This run uses the IHP SG13G2 PDK with a modified .lib file. The gates' delay, capacitance and power values were changed, so the results differ from those of the original IHP SG13G2. The other PDK files (.lef, .gds, wire RC) are unchanged.

===== src/rtl/la_clkdivsel_if.sv =====
// Ratio-update handshake between a requester and la_clkdivsel.
// The requester holds req and div stable until ack.
// busy is high while an accepted update waits for a period boundary.
interface la_clkdivsel_if #(
   parameter int DW = 8
);
   logic          req;
   logic [DW-1:0] div;
   logic          ack;
   logic          busy;

   modport master (output req, output div, input ack, input busy);
   modport slave  (input req, input div, output ack, output busy);
endinterface


===== src/rtl/la_clkdivsel.sv =====
// Glitch-free programmable clock divider/selector.
// Ratio changes and stop/start are applied only at period boundaries.
// This keeps every high and low phase at its full length.
// Optional build macro LA_CLKDIVSEL_ODD50_EN gives odd ratios a 50% duty
// cycle. It adds a negedge flop that stretches the high phase by half a cycle.
module la_clkdivsel #(
   parameter     PROP        = "DEFAULT",
   parameter int DW          = 8,
   parameter int DEFAULT_DIV = 2
) (
   input  logic           clk,
   input  logic           nreset,
   input  logic           en,
   la_clkdivsel_if.slave  hs,
   output logic           running,
   output logic           out
);

   localparam logic [1:0] ST_STOP = 2'd0;
   localparam logic [1:0] ST_RUN  = 2'd1;
   localparam logic [1:0] ST_PEND = 2'd2;

   localparam logic [DW-1:0] DIV_RST = DW'(DEFAULT_DIV);

   // This generic build uses no library cells. PROP is kept so that mapped
   // variants have the same parameter list.
   if (PROP == "") begin : g_prop_unset
   end

   logic [1:0]    state_q, state_d;
   logic [DW-1:0] cnt_q, cnt_d;
   logic [DW-1:0] ratio_q, ratio_d;
   logic [DW-1:0] div_lat_q, div_lat_d;
   logic          out_q, out_d;
   logic          ack_q, ack_d;

   logic          boundary;
   logic          accept;
   logic [DW-1:0] cnt_inc;
   logic [DW-1:0] half;

   // A ratio of 1 cannot make a glitch-free clock, so it is raised to 2.
   function automatic logic [DW-1:0] clamp_div(input logic [DW-1:0] d);
      return (d == DW'(1)) ? DW'(2) : d;
   endfunction

   // Next-state, counter and output logic. out_d follows the position of
   // cnt_d within the period.
   always_comb begin
      state_d   = state_q;
      cnt_d     = cnt_q;
      ratio_d   = ratio_q;
      div_lat_d = div_lat_q;
      out_d     = 1'b0;
      ack_d     = 1'b0;
      half      = ratio_q >> 1;
      boundary  = (cnt_q == ratio_q - DW'(1));
      cnt_inc   = boundary ? '0 : cnt_q + DW'(1);
      accept    = hs.req && !ack_q && (state_q != ST_PEND);

      case (state_q)
         ST_STOP: begin
            cnt_d = '0;
            // A request takes priority, so the new ratio is in place
            // before the first period starts.
            if (accept) begin
               ratio_d = clamp_div(hs.div);
               ack_d   = 1'b1;
            end else if (en && (ratio_q != '0)) begin
               state_d = ST_RUN;
               out_d   = 1'b1;
            end
         end
         ST_RUN: begin
            if (boundary && (!en || (ratio_q == '0))) begin
               state_d = ST_STOP;
               cnt_d   = '0;
            end else begin
               cnt_d = cnt_inc;
               out_d = (cnt_inc < half);
               if (accept) begin
                  div_lat_d = clamp_div(hs.div);
                  state_d   = ST_PEND;
               end
            end
         end
         ST_PEND: begin
            if (boundary) begin
               cnt_d   = '0;
               ratio_d = div_lat_q;
               ack_d   = 1'b1;
               if (!en || (div_lat_q == '0)) begin
                  state_d = ST_STOP;
               end else begin
                  state_d = ST_RUN;
                  out_d   = 1'b1;
               end
            end else begin
               cnt_d = cnt_inc;
               out_d = (cnt_inc < half);
            end
         end
         default: begin
            state_d = ST_STOP;
            cnt_d   = '0;
         end
      endcase
   end

   // State registers. An async reset forces out low at once.
   always_ff @(posedge clk or negedge nreset) begin
      if (!nreset) begin
         state_q   <= ST_STOP;
         cnt_q     <= '0;
         ratio_q   <= DIV_RST;
         div_lat_q <= '0;
         out_q     <= 1'b0;
         ack_q     <= 1'b0;
      end else begin
         state_q   <= state_d;
         cnt_q     <= cnt_d;
         ratio_q   <= ratio_d;
         div_lat_q <= div_lat_d;
         out_q     <= out_d;
         ack_q     <= ack_d;
      end
   end

   assign hs.ack  = ack_q;
   assign hs.busy = (state_q == ST_PEND);
   assign running = (state_q == ST_RUN) || (state_q == ST_PEND);

`ifdef LA_CLKDIVSEL_ODD50_EN
   logic out_n_q, out_n_d;

   // For odd ratios only, hold the high phase half a cycle longer.
   always_comb out_n_d = out_q & ratio_q[0];

   // Negedge copy of the posedge output.
   always_ff @(negedge clk or negedge nreset) begin
      if (!nreset) out_n_q <= 1'b0;
      else         out_n_q <= out_n_d;
   end

   assign out = out_q | out_n_q;
`else
   assign out = out_q;
`endif

endmodule

===== src/flat_wrapper.sv =====
// flat-port wrapper written by rule: the top's interface ports become plain ports
module la_clkdivsel_flat 
#(
   parameter     PROP        = "       ",
   parameter int DW          = 8,
   parameter int DEFAULT_DIV = 2
)
  (clk, nreset, en, running, out, hs_req, hs_div, hs_ack, hs_busy);
  la_clkdivsel_if #(.DW(DW)) hs_i ();
  input  logic clk;
  input  logic nreset;
  input  logic en;
  output logic running;
  output logic out;
  input wire logic [$bits(hs_i.req)-1:0] hs_req;
  input wire logic [$bits(hs_i.div)-1:0] hs_div;
  output wire logic [$bits(hs_i.ack)-1:0] hs_ack;
  output wire logic [$bits(hs_i.busy)-1:0] hs_busy;
  assign hs_i.req = hs_req;
  assign hs_i.div = hs_div;
  assign hs_ack = hs_i.ack;
  assign hs_busy = hs_i.busy;
  la_clkdivsel #(.PROP(PROP), .DW(DW), .DEFAULT_DIV(DEFAULT_DIV)) u_core (.clk(clk), .nreset(nreset), .en(en), .hs(hs_i), .running(running), .out(out));
endmodule

===== config.mk =====
export PLATFORM = ihp-sg13g2
export DESIGN_NAME = la_clkdivsel_flat
export DESIGN_NICKNAME = d
export VERILOG_FILES = /design/src/rtl/la_clkdivsel_if.sv /design/src/rtl/la_clkdivsel.sv /design/src/flat_wrapper.sv
export SDC_FILE = /design/constraint.sdc
export NUM_CORES = 1
export LEC_CHECK = 0
export BUFFER_PORTS_ARGS = -buffer_cell sg13g2_buf_1
export CAP_MARGIN = 20
export CORE_UTILIZATION = 64
export DETAILED_ROUTE_END_ITERATION = 6
export LIB_FILES = /design/modified/sg13g2_stdcell_typ_1p20V_25C.lib
export PLACE_DENSITY = 0.86
export SLEW_MARGIN = 0
export SYNTH_ARGS = -nofsm -noshare
export SYNTH_HDL_FRONTEND = slang
export SYNTH_SLANG_ARGS = --single-unit

===== constraint.sdc =====
create_clock -name clk -period 2 [get_ports clk]
set_input_delay 0.1 -clock clk [delete_from_list [all_inputs] [get_ports clk]]
set_output_delay 0.1 -clock clk [all_outputs]
set_load 0.01 [all_outputs]

===== ihp-sg13g2_excerpts/config.mk =====
# From ihp-sg13g2/config.mk (excerpt)
# A value set with ?= is a default, which the design's own settings replace.
export DONT_USE_CELLS += \
sg13g2_lgcp_1 \
sg13g2_sighold \
sg13g2_slgcp_1 \
sg13g2_dfrbp_2
export IO_PLACER_V ?= Metal2
export IO_PLACER_H ?= Metal3
export CORE_MARGIN ?= 17.5
export PLACE_DENSITY ?= 0.65
export MIN_ROUTING_LAYER    ?= Metal2
export MAX_ROUTING_LAYER    ?= Metal5

===== ihp-sg13g2_excerpts/tech.lef =====
# From ihp-sg13g2/lef/sg13g2_tech.lef (excerpt)
LAYER Metal1
  TYPE ROUTING ;
  DIRECTION HORIZONTAL ;
  PITCH 0.42 ;
  WIDTH 0.16 ;
END Metal1
LAYER Metal2
  TYPE ROUTING ;
  DIRECTION VERTICAL ;
  PITCH 0.48 ;
  WIDTH 0.20 ;
END Metal2
LAYER Metal3
  TYPE ROUTING ;
  DIRECTION HORIZONTAL ;
  PITCH 0.42 ;
  WIDTH 0.20 ;
END Metal3
LAYER Metal4
  TYPE ROUTING ;
  DIRECTION VERTICAL ;
  PITCH 0.48 ;
  WIDTH 0.20 ;
END Metal4
LAYER Metal5
  TYPE ROUTING ;
  DIRECTION HORIZONTAL ;
  PITCH 0.42 ;
  WIDTH 0.20 ;
END Metal5
# From ihp-sg13g2/lef/sg13g2_stdcell.lef (excerpt)
SITE CoreSite
  CLASS CORE ;
  SIZE 0.48 BY 3.78 ;
END CoreSite

===== ihp-sg13g2_excerpts/setRC.tcl =====
# From ihp-sg13g2/setRC.tcl (excerpt)
# kohm/um and pF/um, for estimates until the routed wires are extracted.
set_layer_rc -layer Metal2 -resistance 2.53519E-03 -capacitance 1.69121E-04
set_layer_rc -layer Metal3 -resistance 1.54329E-03 -capacitance 1.82832E-04
set_layer_rc -layer Metal4 -resistance 6.31424E-04 -capacitance 1.66454E-04
set_layer_rc -layer Metal5 -resistance 6.84051E-04 -capacitance 8.57431E-05
set_wire_rc -signal -resistance 2.07259E-03 -capacitance 1.73072E-04
set_wire_rc -clock -resistance 2.48603E-03 -capacitance 1.44812E-04

===== ihp-sg13g2_excerpts/modified/cells.lib =====
/* Modified .lib (not the original IHP SG13G2 values) */
/* Excerpt of the modified library that the flow read. It holds, for a selection of cell families,
   the type with the most total area after synthesis (run 1). It also covers part of the worst setup
   path after layout (run 1). Some of that path's arcs have their delay table, with only the index
   points near the path's slews and loads. Of an arc's conditions, only those that set its delay on
   the path are kept. The other tables are samples, cut to their first index points. Everything else
   is left out. */
/* /design/modified/sg13g2_stdcell_typ_1p20V_25C.lib (modified) */
library (sg13g2_stdcell_typ_1p20V_25C) {
  delay_model : table_lookup;
  capacitive_load_unit (1,pf);
  leakage_power_unit : "1pW";
  time_unit : "1ns";
  voltage_unit : "1V";
  nom_voltage : 1.2;
  power_lut_template (POWER_7x7ds1) {
    variable_1 : input_transition_time;
    variable_2 : total_output_net_capacitance;
  }
  lu_table_template (TIMING_DELAY_7x7ds1) {
    variable_1 : input_net_transition;
    variable_2 : total_output_net_capacitance;
  }
  power_lut_template (passive_POWER_7x1ds1) {
    variable_1 : input_transition_time;
  }
  cell (sg13g2_a221oi_1) {
    area : 14.5152;
    cell_leakage_power : 107.342;
    pin (Y) {
      direction : "output";
      function : "!((A1*A2)+(B1*B2)+C1)";
    }
    pin (A1) {
      direction : "input";
      capacitance : 0.00350053;
    }
    pin (A2) {
      direction : "input";
      capacitance : 0.00354291;
    }
    pin (B1) {
      direction : "input";
      capacitance : 0.00345095;
    }
    pin (B2) {
      direction : "input";
      capacitance : 0.0035643;
    }
    pin (C1) {
      direction : "input";
      capacitance : 0.00336996;
    }
  }
  cell (sg13g2_a22oi_1) {
    area : 10.8486;
    pin (Y) {
      direction : "output";
      function : "!((A1*A2)+(B1*B2))";
      timing () {
        related_pin : "A1";
        timing_sense : negative_unate;
        timing_type : combinational;
        when : "(A2 * B1)";
        cell_fall (TIMING_DELAY_7x7ds1) {
          index_1 ("0.0186, 0.0966, 0.174");
          index_2 ("0.001, 0.0234, 0.039");
          values ( \
            "0.0449337, 0.141067, 0.20589", \
            "0.0768471, 0.183526, 0.248769", \
            "0.0974314, 0.22131, 0.289838" \
          );
        }
      }
    }
    pin (A1) {
      direction : "input";
      capacitance : 0.00366226;
    }
    pin (A2) {
      direction : "input";
      capacitance : 0.00365291;
    }
    pin (B1) {
      direction : "input";
      capacitance : 0.00358469;
    }
    pin (B2) {
      direction : "input";
      capacitance : 0.00355816;
    }
  }
  cell (sg13g2_and2_1) {
    area : 9.072;
    cell_leakage_power : 163.756;
    pin (X) {
      direction : "output";
      function : "(A*B)";
    }
    pin (A) {
      direction : "input";
      capacitance : 0.00289852;
    }
    pin (B) {
      direction : "input";
      capacitance : 0.00289118;
    }
  }
  cell (sg13g2_and3_1) {
    area : 12.7008;
    pin (X) {
      direction : "output";
      function : "(A*B*C)";
      timing () {
        related_pin : "C";
        timing_sense : positive_unate;
        timing_type : combinational;
        cell_rise (TIMING_DELAY_7x7ds1) {
          index_1 ("0.174, 0.3294");
          index_2 ("0.0234, 0.039");
          values ( \
            "0.158871, 0.189411", \
            "0.182807, 0.213346" \
          );
        }
      }
    }
    pin (A) {
      direction : "input";
      capacitance : 0.00289072;
    }
    pin (B) {
      direction : "input";
      capacitance : 0.00286643;
    }
    pin (C) {
      direction : "input";
      capacitance : 0.00287563;
    }
  }
  cell (sg13g2_buf_1) {
    area : 7.2576;
    pin (X) {
      direction : "output";
      function : "A";
      timing () {
        related_pin : "A";
        timing_sense : positive_unate;
        timing_type : combinational;
        cell_rise (TIMING_DELAY_7x7ds1) {
          index_1 ("0.0186, 0.0966, 0.174");
          index_2 ("0.0234, 0.039, 0.0648");
          values ( \
            "0.0945583, 0.130291, 0.189272", \
            "0.122367, 0.158157, 0.217046", \
            "0.140039, 0.175761, 0.234749" \
          );
        }
      }
    }
    pin (A) {
      direction : "input";
      capacitance : 0.00201442;
    }
  }
  cell (sg13g2_buf_8) {
    area : 23.5872;
    cell_leakage_power : 1045.96;
    pin (X) {
      direction : "output";
      function : "A";
    }
    pin (A) {
      direction : "input";
      capacitance : 0.00762354;
    }
  }
  cell (sg13g2_dfrbpq_1) {
    area : 48.9888;
    cell_leakage_power : 709.617;
    pin (Q) {
      direction : "output";
      function : "IQ";
      timing () {
        related_pin : "CLK";
        timing_sense : non_unate;
        timing_type : rising_edge;
        cell_rise (TIMING_DELAY_7x7ds1) {
          index_1 ("0.0186, 0.0966, 0.174");
          index_2 ("0.001, 0.0234");
          values ( \
            "0.118797, 0.168383", \
            "0.147351, 0.197374", \
            "0.16686, 0.21679" \
          );
        }
      }
    }
    pin (CLK) {
      direction : "input";
      capacitance : 0.00276968;
      internal_power () {
        rise_power (passive_POWER_7x1ds1) {
          index_1 ("0.0186, 0.0966, 0.174");
          values ( \
            "0.0141399, 0.0136454, 0.0136792" \
          );
        }
      }
    }
    pin (D) {
      direction : "input";
      capacitance : 0.00141962;
    }
    pin (RESET_B) {
      direction : "input";
      capacitance : 0.00508666;
    }
    ff (IQ,IQN) {
      clear : "RESET_B'";
      clocked_on : "CLK";
      next_state : "D";
    }
  }
  cell (sg13g2_inv_1) {
    area : 5.4432;
    cell_leakage_power : 78.124;
    pin (Y) {
      direction : "output";
      function : "!(A)";
      timing () {
        related_pin : "A";
        timing_sense : negative_unate;
        timing_type : combinational;
        cell_rise (TIMING_DELAY_7x7ds1) {
          index_1 ("0.0186, 0.0966, 0.174");
          index_2 ("0.001, 0.0234");
          values ( \
            "0.0201534, 0.083199", \
            "0.0390367, 0.124831", \
            "0.0484701, 0.157809" \
          );
        }
      }
    }
    pin (A) {
      direction : "input";
      capacitance : 0.00321154;
    }
  }
  cell (sg13g2_mux2_1) {
    area : 18.144;
    cell_leakage_power : 204.461;
    pin (X) {
      direction : "output";
      function : "(!S*A0)+(S*A1)";
      timing () {
        related_pin : "A0";
        timing_sense : positive_unate;
        timing_type : combinational;
        cell_rise (TIMING_DELAY_7x7ds1) {
          index_1 ("0.0186, 0.0966, 0.174");
          index_2 ("0.001, 0.0234, 0.039");
          values ( \
            "0.0412141, 0.0780547, 0.101211", \
            "0.0597405, 0.0967547, 0.119962", \
            "0.0723476, 0.109828, 0.133109" \
          );
        }
      }
      internal_power () {
        related_pin : "S";
        rise_power (POWER_7x7ds1) {
          index_1 ("0.0186, 0.0966");
          index_2 ("0.001, 0.0234");
          values ( \
            "0.00998445, 0.0104031", \
            "0.00988397, 0.0102814" \
          );
        }
      }
    }
    pin (A0) {
      direction : "input";
      capacitance : 0.00230786;
    }
    pin (A1) {
      direction : "input";
      capacitance : 0.00239423;
    }
    pin (S) {
      direction : "input";
      capacitance : 0.00419176;
    }
  }
  cell (sg13g2_nand2_1) {
    area : 7.2576;
    cell_leakage_power : 108.869;
    pin (Y) {
      direction : "output";
      function : "!(A*B)";
      timing () {
        related_pin : "A";
        timing_sense : negative_unate;
        timing_type : combinational;
        cell_rise (TIMING_DELAY_7x7ds1) {
          index_1 ("0.0186, 0.0966, 0.174");
          index_2 ("0.001, 0.0234, 0.039");
          values ( \
            "0.0129493, 0.0495104, 0.0741547", \
            "0.0249122, 0.0738224, 0.0993459", \
            "0.0308822, 0.0930856, 0.121657" \
          );
        }
      }
    }
    pin (A) {
      direction : "input";
      capacitance : 0.00222217;
    }
    pin (B) {
      direction : "input";
      capacitance : 0.00229315;
    }
  }
  cell (sg13g2_nor2_1) {
    area : 7.2576;
    cell_leakage_power : 100.337;
    pin (Y) {
      direction : "output";
      function : "!(A+B)";
      timing () {
        related_pin : "B";
        timing_sense : negative_unate;
        timing_type : combinational;
        cell_fall (TIMING_DELAY_7x7ds1) {
          index_1 ("0.0186, 0.0966, 0.174");
          index_2 ("0.001, 0.0234");
          values ( \
            "0.0173316, 0.0582551", \
            "0.0341252, 0.094627", \
            "0.0430894, 0.121784" \
          );
        }
      }
      internal_power () {
        related_pin : "B";
        rise_power (POWER_7x7ds1) {
          index_1 ("0.0186, 0.0966, 0.174");
          index_2 ("0.001, 0.0234");
          values ( \
            "0.00279114, 0.00331319", \
            "0.0026869, 0.0029967", \
            "0.00287945, 0.00296906" \
          );
        }
      }
    }
    pin (A) {
      direction : "input";
      capacitance : 0.00255417;
    }
    pin (B) {
      direction : "input";
      capacitance : 0.00245201;
    }
  }
  cell (sg13g2_o21ai_1) {
    area : 9.072;
    cell_leakage_power : 158.3;
    pin (Y) {
      direction : "output";
      function : "!((A1+A2)*B1)";
      timing () {
        related_pin : "A1";
        timing_sense : negative_unate;
        timing_type : combinational;
        cell_rise (TIMING_DELAY_7x7ds1) {
          index_1 ("0.0186, 0.0966");
          index_2 ("0.001, 0.0234, 0.039");
          values ( \
            "0.0407733, 0.136412, 0.2019", \
            "0.0581625, 0.15618, 0.22184" \
          );
        }
      }
    }
    pin (A1) {
      direction : "input";
      capacitance : 0.00370871;
    }
    pin (A2) {
      direction : "input";
      capacitance : 0.00367466;
    }
    pin (B1) {
      direction : "input";
      capacitance : 0.00353059;
    }
  }
  cell (sg13g2_or2_1) {
    area : 9.072;
    cell_leakage_power : 103.406;
    pin (X) {
      direction : "output";
      function : "(A+B)";
      timing () {
        related_pin : "A";
        timing_sense : positive_unate;
        timing_type : combinational;
        cell_rise (TIMING_DELAY_7x7ds1) {
          index_1 ("0.0186, 0.0966");
          index_2 ("0.001, 0.0234");
          values ( \
            "0.0366384, 0.0795216", \
            "0.0607948, 0.104018" \
          );
        }
      }
    }
    pin (A) {
      direction : "input";
      capacitance : 0.00278969;
    }
    pin (B) {
      direction : "input";
      capacitance : 0.00259575;
    }
  }
  cell (sg13g2_xnor2_1) {
    area : 14.5152;
    cell_leakage_power : 185.029;
    pin (Y) {
      direction : "output";
      function : "!(A^B)";
      timing () {
        related_pin : "A";
        timing_sense : non_unate;
        timing_type : combinational;
        cell_rise (TIMING_DELAY_7x7ds1) {
          index_1 ("0.0186, 0.0966, 0.174");
          index_2 ("0.001, 0.0234");
          values ( \
            "0.0348135, 0.119306", \
            "0.0524402, 0.139893", \
            "0.0633902, 0.157675" \
          );
        }
      }
    }
    pin (A) {
      direction : "input";
      capacitance : 0.00500339;
    }
    pin (B) {
      direction : "input";
      capacitance : 0.0045286;
    }
  }
}

# results with the modified .lib
; ---- Cells and area after synthesis (run 1), for the excerpt's cell types
[synth_cells_by_type]
columns = lib_cell, count, total_area_um2
row1 = dfrbpq_1, 28, 1371.7
row2 = mux2_1, 11, 199.6
row3 = nor2_1, 24, 174.2
row4 = a221oi_1, 9, 130.6
row5 = o21ai_1, 13, 117.9
row6 = nand2_1, 15, 108.9
row7 = inv_1, 17, 92.5
row8 = xnor2_1, 6, 87.1
row9 = buf_8, 3, 70.8
row10 = and2_1, 7, 63.5
row11 = a22oi_1, 5, 54.2
row12 = and3_1, 2, 25.4
row13 = buf_1, 3, 21.8
row14 = or2_1, 2, 18.1
row15 = types not in the excerpt (18), 75, 800.2
row16 = all cells, 220, 3336.5

; ---- Worst setup path after layout (run 1), arc by arc
; Extracted parasitics: loads include the wires, and delays are computed at the effective capacitance, not at the whole load.
[layout_launch]
path_kind = register to register
launch_clock_arrival_ns = 0.1544
[layout_path_arcs]
columns = lib_cell, pins, edge_in_out, input_wire_delay_ns, input_slew_ns, fanout, load_pF, cell_delay_ns
row1 = dfrbpq_1, CLK -> Q, rise -> rise, 0.0000, 0.0383, 2, 0.0074, 0.1402
row2 = buf_1, A -> X, rise -> rise, 0.0001, 0.0306, 8, 0.0376, 0.1310
row3 = nor2_1, B -> Y, rise -> fall, 0.0004, 0.1299, 4, 0.0189, 0.0925
row4 = a21oi_1, A2 -> Y, fall -> rise, 0.0001, 0.0712, 1, 0.0042, 0.0939
row5 = a22oi_1, A1 -> Y, rise -> fall, 0.0000, 0.0674, 1, 0.0071, 0.0927
row6 = a221oi_1, A2 -> Y, fall -> rise, 0.0001, 0.0799, 3, 0.0126, 0.2491
row7 = and3_1, C -> X, rise -> rise, 0.0002, 0.2195, 7, 0.0360, 0.1904
row8 = a21oi_2, B1 -> Y, rise -> fall, 0.0005, 0.1085, 7, 0.0322, 0.0990
row9 = a221oi_1, B1 -> Y, fall -> rise, 0.0002, 0.1193, 1, 0.0034, 0.1514
[layout_path_end]
arrival_ns = 1.3962
required_ns = 2.0479
path_slack_ns = 0.6517

# results with the modified .lib
==> reports/qor.yml, run 1 <==
grt_start_max_net_pins: 9
swShare_pct: 26.3
area_enclosed_by_the_die_boundary_um2: 11500
metal4RoutedLength_um: 326
grt_util_all_layers_pct: 7.70
synth.area.top_cells: "dfrbpq_1, mux2_1, nor2_1, a221oi_1, o21ai_1"
grt_first_pass_wirelength_mm: 9.70
metal2_length_mm: 3.07
max_clock_freq_mhz: 742
flow.area_growth_from_synthesis_pct: 3.81
clkSlewWorstSetupHoldPaths_ns: 0.04
data_required_time_of_the_critical_path_ns: 2.05
synth_area_leader_cell: "dfrbpq_1"
die-height_um: 107
cp.buffers_inverters: 1
top_level_ports: 16
count_of_instances_resized_after_the_clock_tree_is_built: 0
final_area_um2: 3460
setup_violators_final: 0
power_density_nw_per_um2: 670
crit_top_cell: "a221oi_1"
number_of_antenna_violations_at_the_first_check_in_global_routing: 0
dpl_cell_area_um2: 3390
clock_tree_from_tritoncts: "done"
tritoncts.num_buffers: 5
via_count_of_the_first_global_routing_pass: 1604
timing.max_slew.rel_slack_pct: 91.2
internal_power_mw: 1.71
syn-instance-count: 220
synth.lib_cells_used.distinct: 32
p_clk_share_pct: 8.4
worst_ir_drop_vdd_v: 0.00493
critical-path-slowest-cell: "a221oi_1"
floorplan.die.width_um: 107
synthesis.nets: 232
static_leakage_nw: 120
insertion_delay_of_the_later_clocked_pin_in_the_worst_skew_pair_ns: 0.16
antenna_cells: 0
postRouteWirelength_mm: 5.93
ys.warnings.count: 1
post_cts.repair.setup_buffers: 0
path_cells: "buf_1 > nor2_1 > a21oi_1 > a22oi_1 > a221oi_1 > and3_1 > a21oi_2 > a221oi_1"
final_cell_count_no_fill: 241
hp-class: "in2reg"
flop_and_latch_count_out_of_synthesis: 28
critical_path.startpoint_type: "register"
comb_power_share_pct: 28.3
cp_data_arrival_time_ns: 1.40
yosysSeqAreaShare_pct: 41.1
run_status: "completed"
cells_after_dpl: 236
grt_setup_unrepaired: "false"
floorplan.initialDensity_pct: 68.6
route.metal3.wl_mm: 2.53
detailroute.via_count: 1645
critical_path_peak_fanout: 8
finalWeightedCongestion: 0.494
placeableCoreArea_um2: 4870
cpPeakStageDelay_ns: 0.25
hold_viol: 0
cts_hold_repair.buffers: 0
finalCritPeriodShare_pct: 67.4
via_to_cell_ratio: 6.83
synth_largest_type_area_fraction_pct: 41.1
drt_pre_antenna_iters: 4
first_iter_violations: 99
num_tap_cells: 0
routed_wire_length_per_instance_um: 24.6
antenna_violating_nets_post_route: 0
post_synth.cell_area_avg_um2: 15.2
fin_setup_tns_ns: 0
globalRouteOverflowTotal: 0
timing_worst_setup_path_type: "reg2reg"
drc: 0
port-buffer-count: 15
totalPowerFinal_mw: 2.32
cts_num_sinks: 28
drive_gt1_share_pct: 4.15
worstMarginPinSlew_ns: 0.220
critical_path.top_delay_family: "compound AO/OA/AOI/OAI gates"
maxCapViolations: 0
final.fill_count: 232
htree_num_levels: 2
cts_root_cell: "buf_4"
layout.nets: 255
final.setup_skew_ns: 0.00295
setup.worst_path.end_class: "register"
power.sequential.fraction_pct: 63.3
pins_over_their_fanout_limit: 0
placement_rows: 18
min_period_ns: 1.35
maximum_root_to_sink_buffer_count: 2
netlist_area_um2: 3340
detailed_place_hpwl_mm: 4.67
netSwitchingPower_uw: 609
drv_slew: 0
routing by layer:
metal / vias up / GRT usage (%) / part of all wire, %
Metal5: - / 0 / 0
Metal4: 0 / 0.383 / 5.5
Metal2: 744 / 19.6 / 52
Metal1: 834 / - / -
Metal3: 67 / 11.8 / 43
path summary, 6_finish.rpt:
path / slack (ns) / to / start / depth (start not counted)
min in group asynchronous: 0.10 / u_core.div_lat_q[0] / nreset / 1
worst max register to register: 0.65 / u_core.ratio_q[3] / u_core.ratio_q[3] / 8
worst min-delay path: 0.08 / u_core.div_lat_q[2] / hs_div[2] / 2
worst min register to register: 0.22 / u_core.div_lat_q[3] / u_core.div_lat_q[3] / 1
worst max-delay path: 0.65 / u_core.ratio_q[3] / u_core.ratio_q[3] / 8
max in group asynchronous: 1.48 / u_core.cnt_q[2] / nreset / 3
placed cells by master (no fill, tap or decap), types with 3 or more instances in the layout:
master,instances
a22oi_1,5
nand2b_1,8
dfrbpq_1,28
nor2b_1,7
mux2_1,11
nand3b_1,3
nor3_1,7
nor4_1,6
nor2_1,24
buf_4,5
a21o_1,6
o21ai_1,13
inv_1,17
nand3_1,9
xor2_1,5
buf_1,26
a21oi_1,9
nand2_1,15
and2_1,7
a221oi_1,9
xnor2_1,6
flip-flops by register name, indices dropped and copies added (netlist names):
name,cells
u_core.div_lat_q,8
u_core.cnt_q,8
u_core.ratio_q,8
u_core.hs.ack,1
u_core.state_q,2
u_core.out,1
power by group through the flow:
stage | Clock [mW] | Sequential, mW | Combinational, mW
after floorplan | 0 | 1.42 | 0.552
after CTS | 0.198 | 1.46 | 0.651
after global placement | 0 | 1.47 | 0.625
after detailed placement | 0 | 1.47 | 0.645
after global routing | 0.218 | 1.49 | 0.725
final | 0.194 | 1.47 | 0.656
cells by family after synthesis:
group	count (synthesis)	synth area share [%]
DFF	28	41.1
xor gates and xnor gates	11	4.79
buffers and inverters	27	6.80
and+or+nand+nor	99	26.6
muxes	11	5.98
AOI/OAI and AO/OA	44	14.7
stage by stage:
step | hold WS (ns) | setup slack [ns] | utilization (%)
2_1_floorplan | 0.174 | 0.909 | -
3_3_place_gp | 0.213 | 0.740 | 69.7
3_5_place_dp | 0.214 | 0.684 | 69.7
4_1_cts | 0.0803 | 0.669 | 71.2
5_1_grt | 0.0694 | 0.558 | 71.2
6_report | 0.0827 | 0.652 | 71.2
Yosys cell counts (all sizes together):
master	number
a21o	6
a21oi	11
a221oi	9
a22oi	5
and2	8
and3	2
and4	2
buf	10
dfrbpq	28
inv	17
mux2	11
nand2	15
nand2b	8
nand3	9
nand3b	3
nand4	2
nor2	24
nor2b	9
nor3	7
nor4	6
o21ai	13
or2	2
or3	1
or4	1
xnor2	6
xor2	5
layout make-up:
type                       instances  area (um2)  share of cell area (%)
clock buffer                       5        72.6                    2.10
inverter                          17        92.5                    2.67
multi-input combinational        165        1740                    50.2
sequential                        28        1370                    39.6
timing repair buffer              26         189                    5.45
Power figures use the tool's default switching activity.
==> inputs of run 2 (changes only) <==
- CORE_UTILIZATION: 64 -> 60
- PLACE_DENSITY: 0.86 -> 0.82
- clock period: 2 -> 1.3 ns (I/O delays scaled with it)
# results with the modified .lib
==> run 2 against run 1 <==
Routed wire length grew 0.15%. Non-clock buffer count increased by 3. Final cell count increased by 1.2%. Fmax rose by 13%. Critical path depth is the same. Clock power grew 56%. Highest routed layer unchanged. Clock-buffer cell count did not move. Flip-flop and latch count did not move. Power is 54% higher. Combinational power rose by 54%. Design area increased by 0.73%.
==> reports/qor.yml, run 2 (same netlist as run 1, synthesis figures left out) <==
commonest_cells_after_routing_fill_and_taps_aside: "dfrbpq_1, buf_1, nor2_1, inv_1, nand2_1"
insertion_delay_of_the_later_clocked_pin_in_the_worst_skew_pair_ns: 0.16
top_level_ports: 16
power_density_nw_per_um2: 1030
antenna_cells: 0
pins_over_their_fanout_limit: 0
setup_violators_final: 0
drv_slew: 0
grt_setup_unrepaired: "false"
worstMarginPinSlew_ns: 0.204
reg2reg_to: "u_core.div_lat_q[0]"
antenna_violating_nets_post_route: 0
floorplan.die.width_um: 110
die-height_um: 110
static_leakage_nw: 149
preCtsSetupSlack_ns: 0.121
finalWeightedCongestion: 0.497
placement_rows: 19
path_cells: "nand2b_1 > nor4_1 > a22oi_1 > a221oi_1 > and2_2 > a21oi_2 > buf_1 > mux2_1"
post_route_setup_slack_ns: 0.110
data_required_time_of_the_critical_path_ns: 1.37
via_to_cell_ratio: 6.75
min_period_ns: 1.19
cp.buffers_inverters: 1
critical_path.startpoint_type: "register"
worst_ir_drop_vdd_v: 0.0103
flow.area_growth_from_synthesis_pct: 4.57
timing.reg2reg.setup_slack_ns: 0.11
detailed_place_hpwl_mm: 4.59
setup.worst_path.end_class: "register"
finalCritPeriodShare_pct: 91.6
hp-class: "in2reg"
post_cts.repair.setup_buffers: 0
layout.nets: 258
largest_registers: "u_core.cnt_q (8), u_core.div_lat_q (8), u_core.ratio_q (8)"
finalHoldWorstSlack_ns: 0.0456
mostFrequentLayoutCell: "dfrbpq_1"
globalRouteOverflowTotal: 0
number_of_antenna_violations_at_the_first_check_in_global_routing: 0
hold-path-cell-count: 2
drc: 0
critical-path-slowest-cell: "a221oi_1"
drive_gt1_share_pct: 4.92
clock_tree_from_tritoncts: "done"
htree_num_levels: 2
routed_wire_length_per_instance_um: 24.3
grt_first_pass_wirelength_mm: 9.78
floorplan.initialDensity_pct: 62.9
min-delay-start: "hs_div[4]"
count_of_instances_resized_after_the_clock_tree_is_built: 0
detailroute.via_count: 1647
port-buffer-count: 15
grt_util_all_layers_pct: 7.11
cts_num_sinks: 28
critical_path.top_delay_family: "compound AO/OA/AOI/OAI gates"
tritoncts.num_buffers: 5
area_enclosed_by_the_die_boundary_um2: 12000
fin_setup_tns_ns: 0
cp_data_arrival_time_ns: 1.26
hold_viol: 0
maximum_root_to_sink_buffer_count: 2
via_count_of_the_first_global_routing_pass: 1638
timing.max_slew.rel_slack_pct: 91.9
final.setup_skew_ns: 0.00447
clkSlewWorstSetupHoldPaths_ns: 0.04
grt_start_max_net_pins: 9
worst_r2r_path_depth: 8
placeableCoreArea_um2: 5310
cts_root_cell: "buf_4"
num_tap_cells: 0
cpPeakStageDelay_ns: 0.22
postRouteWirelength_mm: 5.94
critical_path_peak_fanout: 8
timing_worst_setup_path_type: "reg2reg"
critical_path.reg2reg.startpoint: "u_core.ratio_q[0]"
worst_hold_path.endpoint: "u_core.div_lat_q[4]"
run_status: "completed"
max_clock_freq_mhz: 840
drt_pre_antenna_iters: 4
cts_hold_repair.buffers: 0
maxCapViolations: 0
first_iter_violations: 131
-- run 2: where the power goes --
group | switching, mW | total [mW] | internal [mW]
Clock | 0.180 | 0.302 | 0.121
Sequential | 0.222 | 2.27 | 2.05
Combinational | 0.542 | 1.01 | 0.468
Total | 0.944 | 3.58 | 2.64
-- run 2: per-stage QoR --
step,instance area (um2),util [%],power [mW],instances
after floorplan,3340,-,3.03,220
after CTS,3490,65.7,3.58,244
after global routing,3490,65.7,3.76,244
after detailed placement,3420,64.4,3.27,239
after global placement,3420,64.4,3.24,239
final,3490,65.7,3.58,244
-- run 2: cell type report --
cell class                      instances  area, um2
Multi-Input combinational cell        165       1740
Fill cell                             273       1820
Inverter                               17       92.5
Sequential cell                        28       1370
Timing Repair Buffer                   29        214
Clock buffer                            5       72.6
-- run 2: how the worst max path moves through the flow --
stage / from / end / slack (ns) / cells after the start
2_1_floorplan: u_core.cnt_q[0] / u_core.state_q[1] / 0.21 / 8
3_3_place_gp: u_core.ratio_q[0] / u_core.div_lat_q[5] / 0.15 / 8
3_5_place_dp: u_core.ratio_q[0] / u_core.div_lat_q[6] / 0.12 / 8
4_1_cts: u_core.ratio_q[0] / u_core.div_lat_q[6] / 0.10 / 8
5_1_grt: u_core.cnt_q[4] / u_core.div_lat_q[4] / 0.00004 / 8
6_report: u_core.ratio_q[0] / u_core.div_lat_q[0] / 0.11 / 8
-- run 2: routing by layer --
layer | vias to the layer above | track usage, % | wire, um | part of all wire, %
Metal5 | - | 0 | 0 | 0
Metal4 | 0 | 0 | 394 | 6.6
Metal3 | 72 | 10.1 | 2510 | 42
Metal2 | 736 | 19.7 | 3030 | 51
Metal1 | 839 | - | - | -
-- run 2: worst register-to-register path, stage by stage (launching register included) --
cell	delay (ns)
dfrbpq_1	0.18
nand2b_1	0.07
nor4_1	0.12
a22oi_1	0.08
a221oi_1	0.22
and2_2	0.14
a21oi_2	0.06
buf_1	0.14
mux2_1	0.09
==> inputs of run 3 (changes only) <==
- CORE_ASPECT_RATIO: default -> 0.75
- CTS_CLUSTER_DIAMETER: default -> 30
- GPL_TIMING_DRIVEN: default -> 0
# results with the modified .lib
==> run 3 against run 2 <==
Clock-buffer cell count is the same. Flip-flop and latch count is the same. First-iteration DRC count grew 9.9%.
==> reports/qor.yml, run 3 (same netlist as run 1, synthesis figures left out) <==
run_status: "completed"
grt_first_pass_wirelength_mm: 9.91
finalCritPeriodShare_pct: 94.9
via_count_of_the_first_global_routing_pass: 1641
critical_path.top_delay_family: "compound AO/OA/AOI/OAI gates"
setup.worst_path.end_class: "register"
setup_violators_final: 0
grt_setup_unrepaired: "true"
commonest_cells_after_routing_fill_and_taps_aside: "buf_1, dfrbpq_1, nor2_1, inv_1, nand2_1"
cp.buffers_inverters: 5
max_clock_freq_mhz: 811
insertion_delay_of_the_later_clocked_pin_in_the_worst_skew_pair_ns: 0.16
cts_root_cell: "buf_4"
seqCellArea_um2: 1380
grt_util_all_layers_pct: 7.29
drt_pre_antenna_iters: 4
via_to_cell_ratio: 6.38
detailed_place_hpwl_mm: 4.58
grt_start_max_net_pins: 9
globalRouteOverflowTotal: 0
cts_hold_repair.buffers: 0
final.setup_skew_ns: 0.00343
footprint_of_the_multi_input_gates_um2: 1770
clkSlewWorstSetupHoldPaths_ns: 0.04
maximum_root_to_sink_buffer_count: 2
pins_over_their_fanout_limit: 0
totalPowerFinal_mw: 3.81
htree_num_levels: 2
worstMarginPinSlew_ns: 0.232
drc: 0
timing_worst_setup_path_type: "reg2reg"
maxCapViolations: 0
hold_viol: 0
area_enclosed_by_the_die_boundary_um2: 12100
placement_rows: 16
largest_registers: "u_core.cnt_q (8), u_core.div_lat_q (8), u_core.ratio_q (8)"
cpPeakStageDelay_ns: 0.16
data_required_time_of_the_critical_path_ns: 1.35
final_cell_count_no_fill: 264
num_tap_cells: 0
final.fill_count: 235
number_of_antenna_violations_at_the_first_check_in_global_routing: 0
antenna_violating_nets_post_route: 0
worst_ir_drop_vdd_v: 0.00846
first_iter_violations: 144
path_cells: "buf_2 > buf_4 > nor2_2 > a21oi_2 > a22oi_1 > a221oi_1 > buf_2 > and3_1 > buf_8 > a21oi_2 > buf_1 > a221oi_1"
detailroute.via_count: 1685
routed_wire_length_per_instance_um: 23.1
timing.max_slew.rel_slack_pct: 90.7
port-buffer-count: 15
cts_num_sinks: 28
layout.nets: 278
cells_after_dpl: 246
tritoncts.num_buffers: 5
hp-class: "in2reg"
power_density_nw_per_um2: 996
finalWeightedCongestion: 0.453
min_period_ns: 1.23
cp_data_arrival_time_ns: 1.28
static_leakage_nw: 131
die-height_um: 99.6
floorplan.die.width_um: 121
placeableCoreArea_um2: 5170
critical_path_peak_fanout: 8
antenna_cells: 0
drv_slew: 0
clock_tree_from_tritoncts: "done"
flow.area_growth_from_synthesis_pct: 14.5
floorplan.initialDensity_pct: 64.6
mostFrequentLayoutCell: "buf_1"
critical-path-slowest-cell: "a221oi_1"
postRouteWirelength_mm: 6.11
top_level_ports: 16
drive_gt1_share_pct: 12.1
critical_path.startpoint_type: "register"
[run 3: final timing paths]
check / startpoint / endpoint / slack (ns) / cells past startpoint
min in group asynchronous: nreset / u_core.cnt_q[2] / 0.21 / 2
max in group asynchronous: nreset / u_core.ratio_q[3] / 0.80 / 3
worst min-delay path: hs_div[7] / u_core.div_lat_q[7] / 0.04 / 2
worst min register to register: u_core.cnt_q[0] / u_core.cnt_q[0] / 0.21 / 1
worst max-delay path: u_core.ratio_q[2] / u_core.ratio_q[6] / 0.07 / 12
worst max register to register: u_core.ratio_q[2] / u_core.ratio_q[6] / 0.07 / 12
[run 3: what timing repair did]
| action | in CTS | in global routing |
|---|---|---|
| cloned | 0 | 0 |
| pin swaps | 3 | 9 |
| setup endpoints to repair | 14 | 15 |
| setup buffers | 3 | 11 |
| gates resized for setup | 8 | 17 |
[run 3: per-layer routing]
layer | global-route usage [%] | wire length [um] | share of wire [%] | up-vias
Metal1 | - | - | - | 880
Metal2 | 17.9 | 2960 | 49 | 750
Metal3 | 12.0 | 2860 | 47 | 51
Metal4 | 0 | 269 | 4.4 | 4
Metal5 | 0 | 12 | 0.20 | -
[run 3: through the flow]
stage	setup TNS, ns	utilization [%]	hold WS, ns	setup slack, ns	instance area [um2]
global route	-0.0790	73.9	0.0310	-0.0268	3820
global placement	0	66.7	0.205	0.0594	3450
finish	0	73.9	0.0429	0.0669	3820
CTS	0	70.5	0.0385	0.00467	3650
detailed placement	-0.938	68.2	0.204	-0.118	3530
floorplan	0	-	0.139	0.209	3340
[run 3: power by group]
| group | switching (mW) | internal [mW] |
|---|---|---|
| Sequential | 0.175 | 2.06 |
| Clock | 0.185 | 0.121 |
| Combinational | 0.637 | 0.631 |
| Total | 0.996 | 2.81 |
[run 3: area by class of cell]
class | count | share of cell area, %
multi-input combinational | 165 | 46.2
sequential | 28 | 36.0
timing repair buffer | 40 | 10.5
buffer | 9 | 2.90
inverter | 17 | 2.47
clock buffer | 5 | 1.90
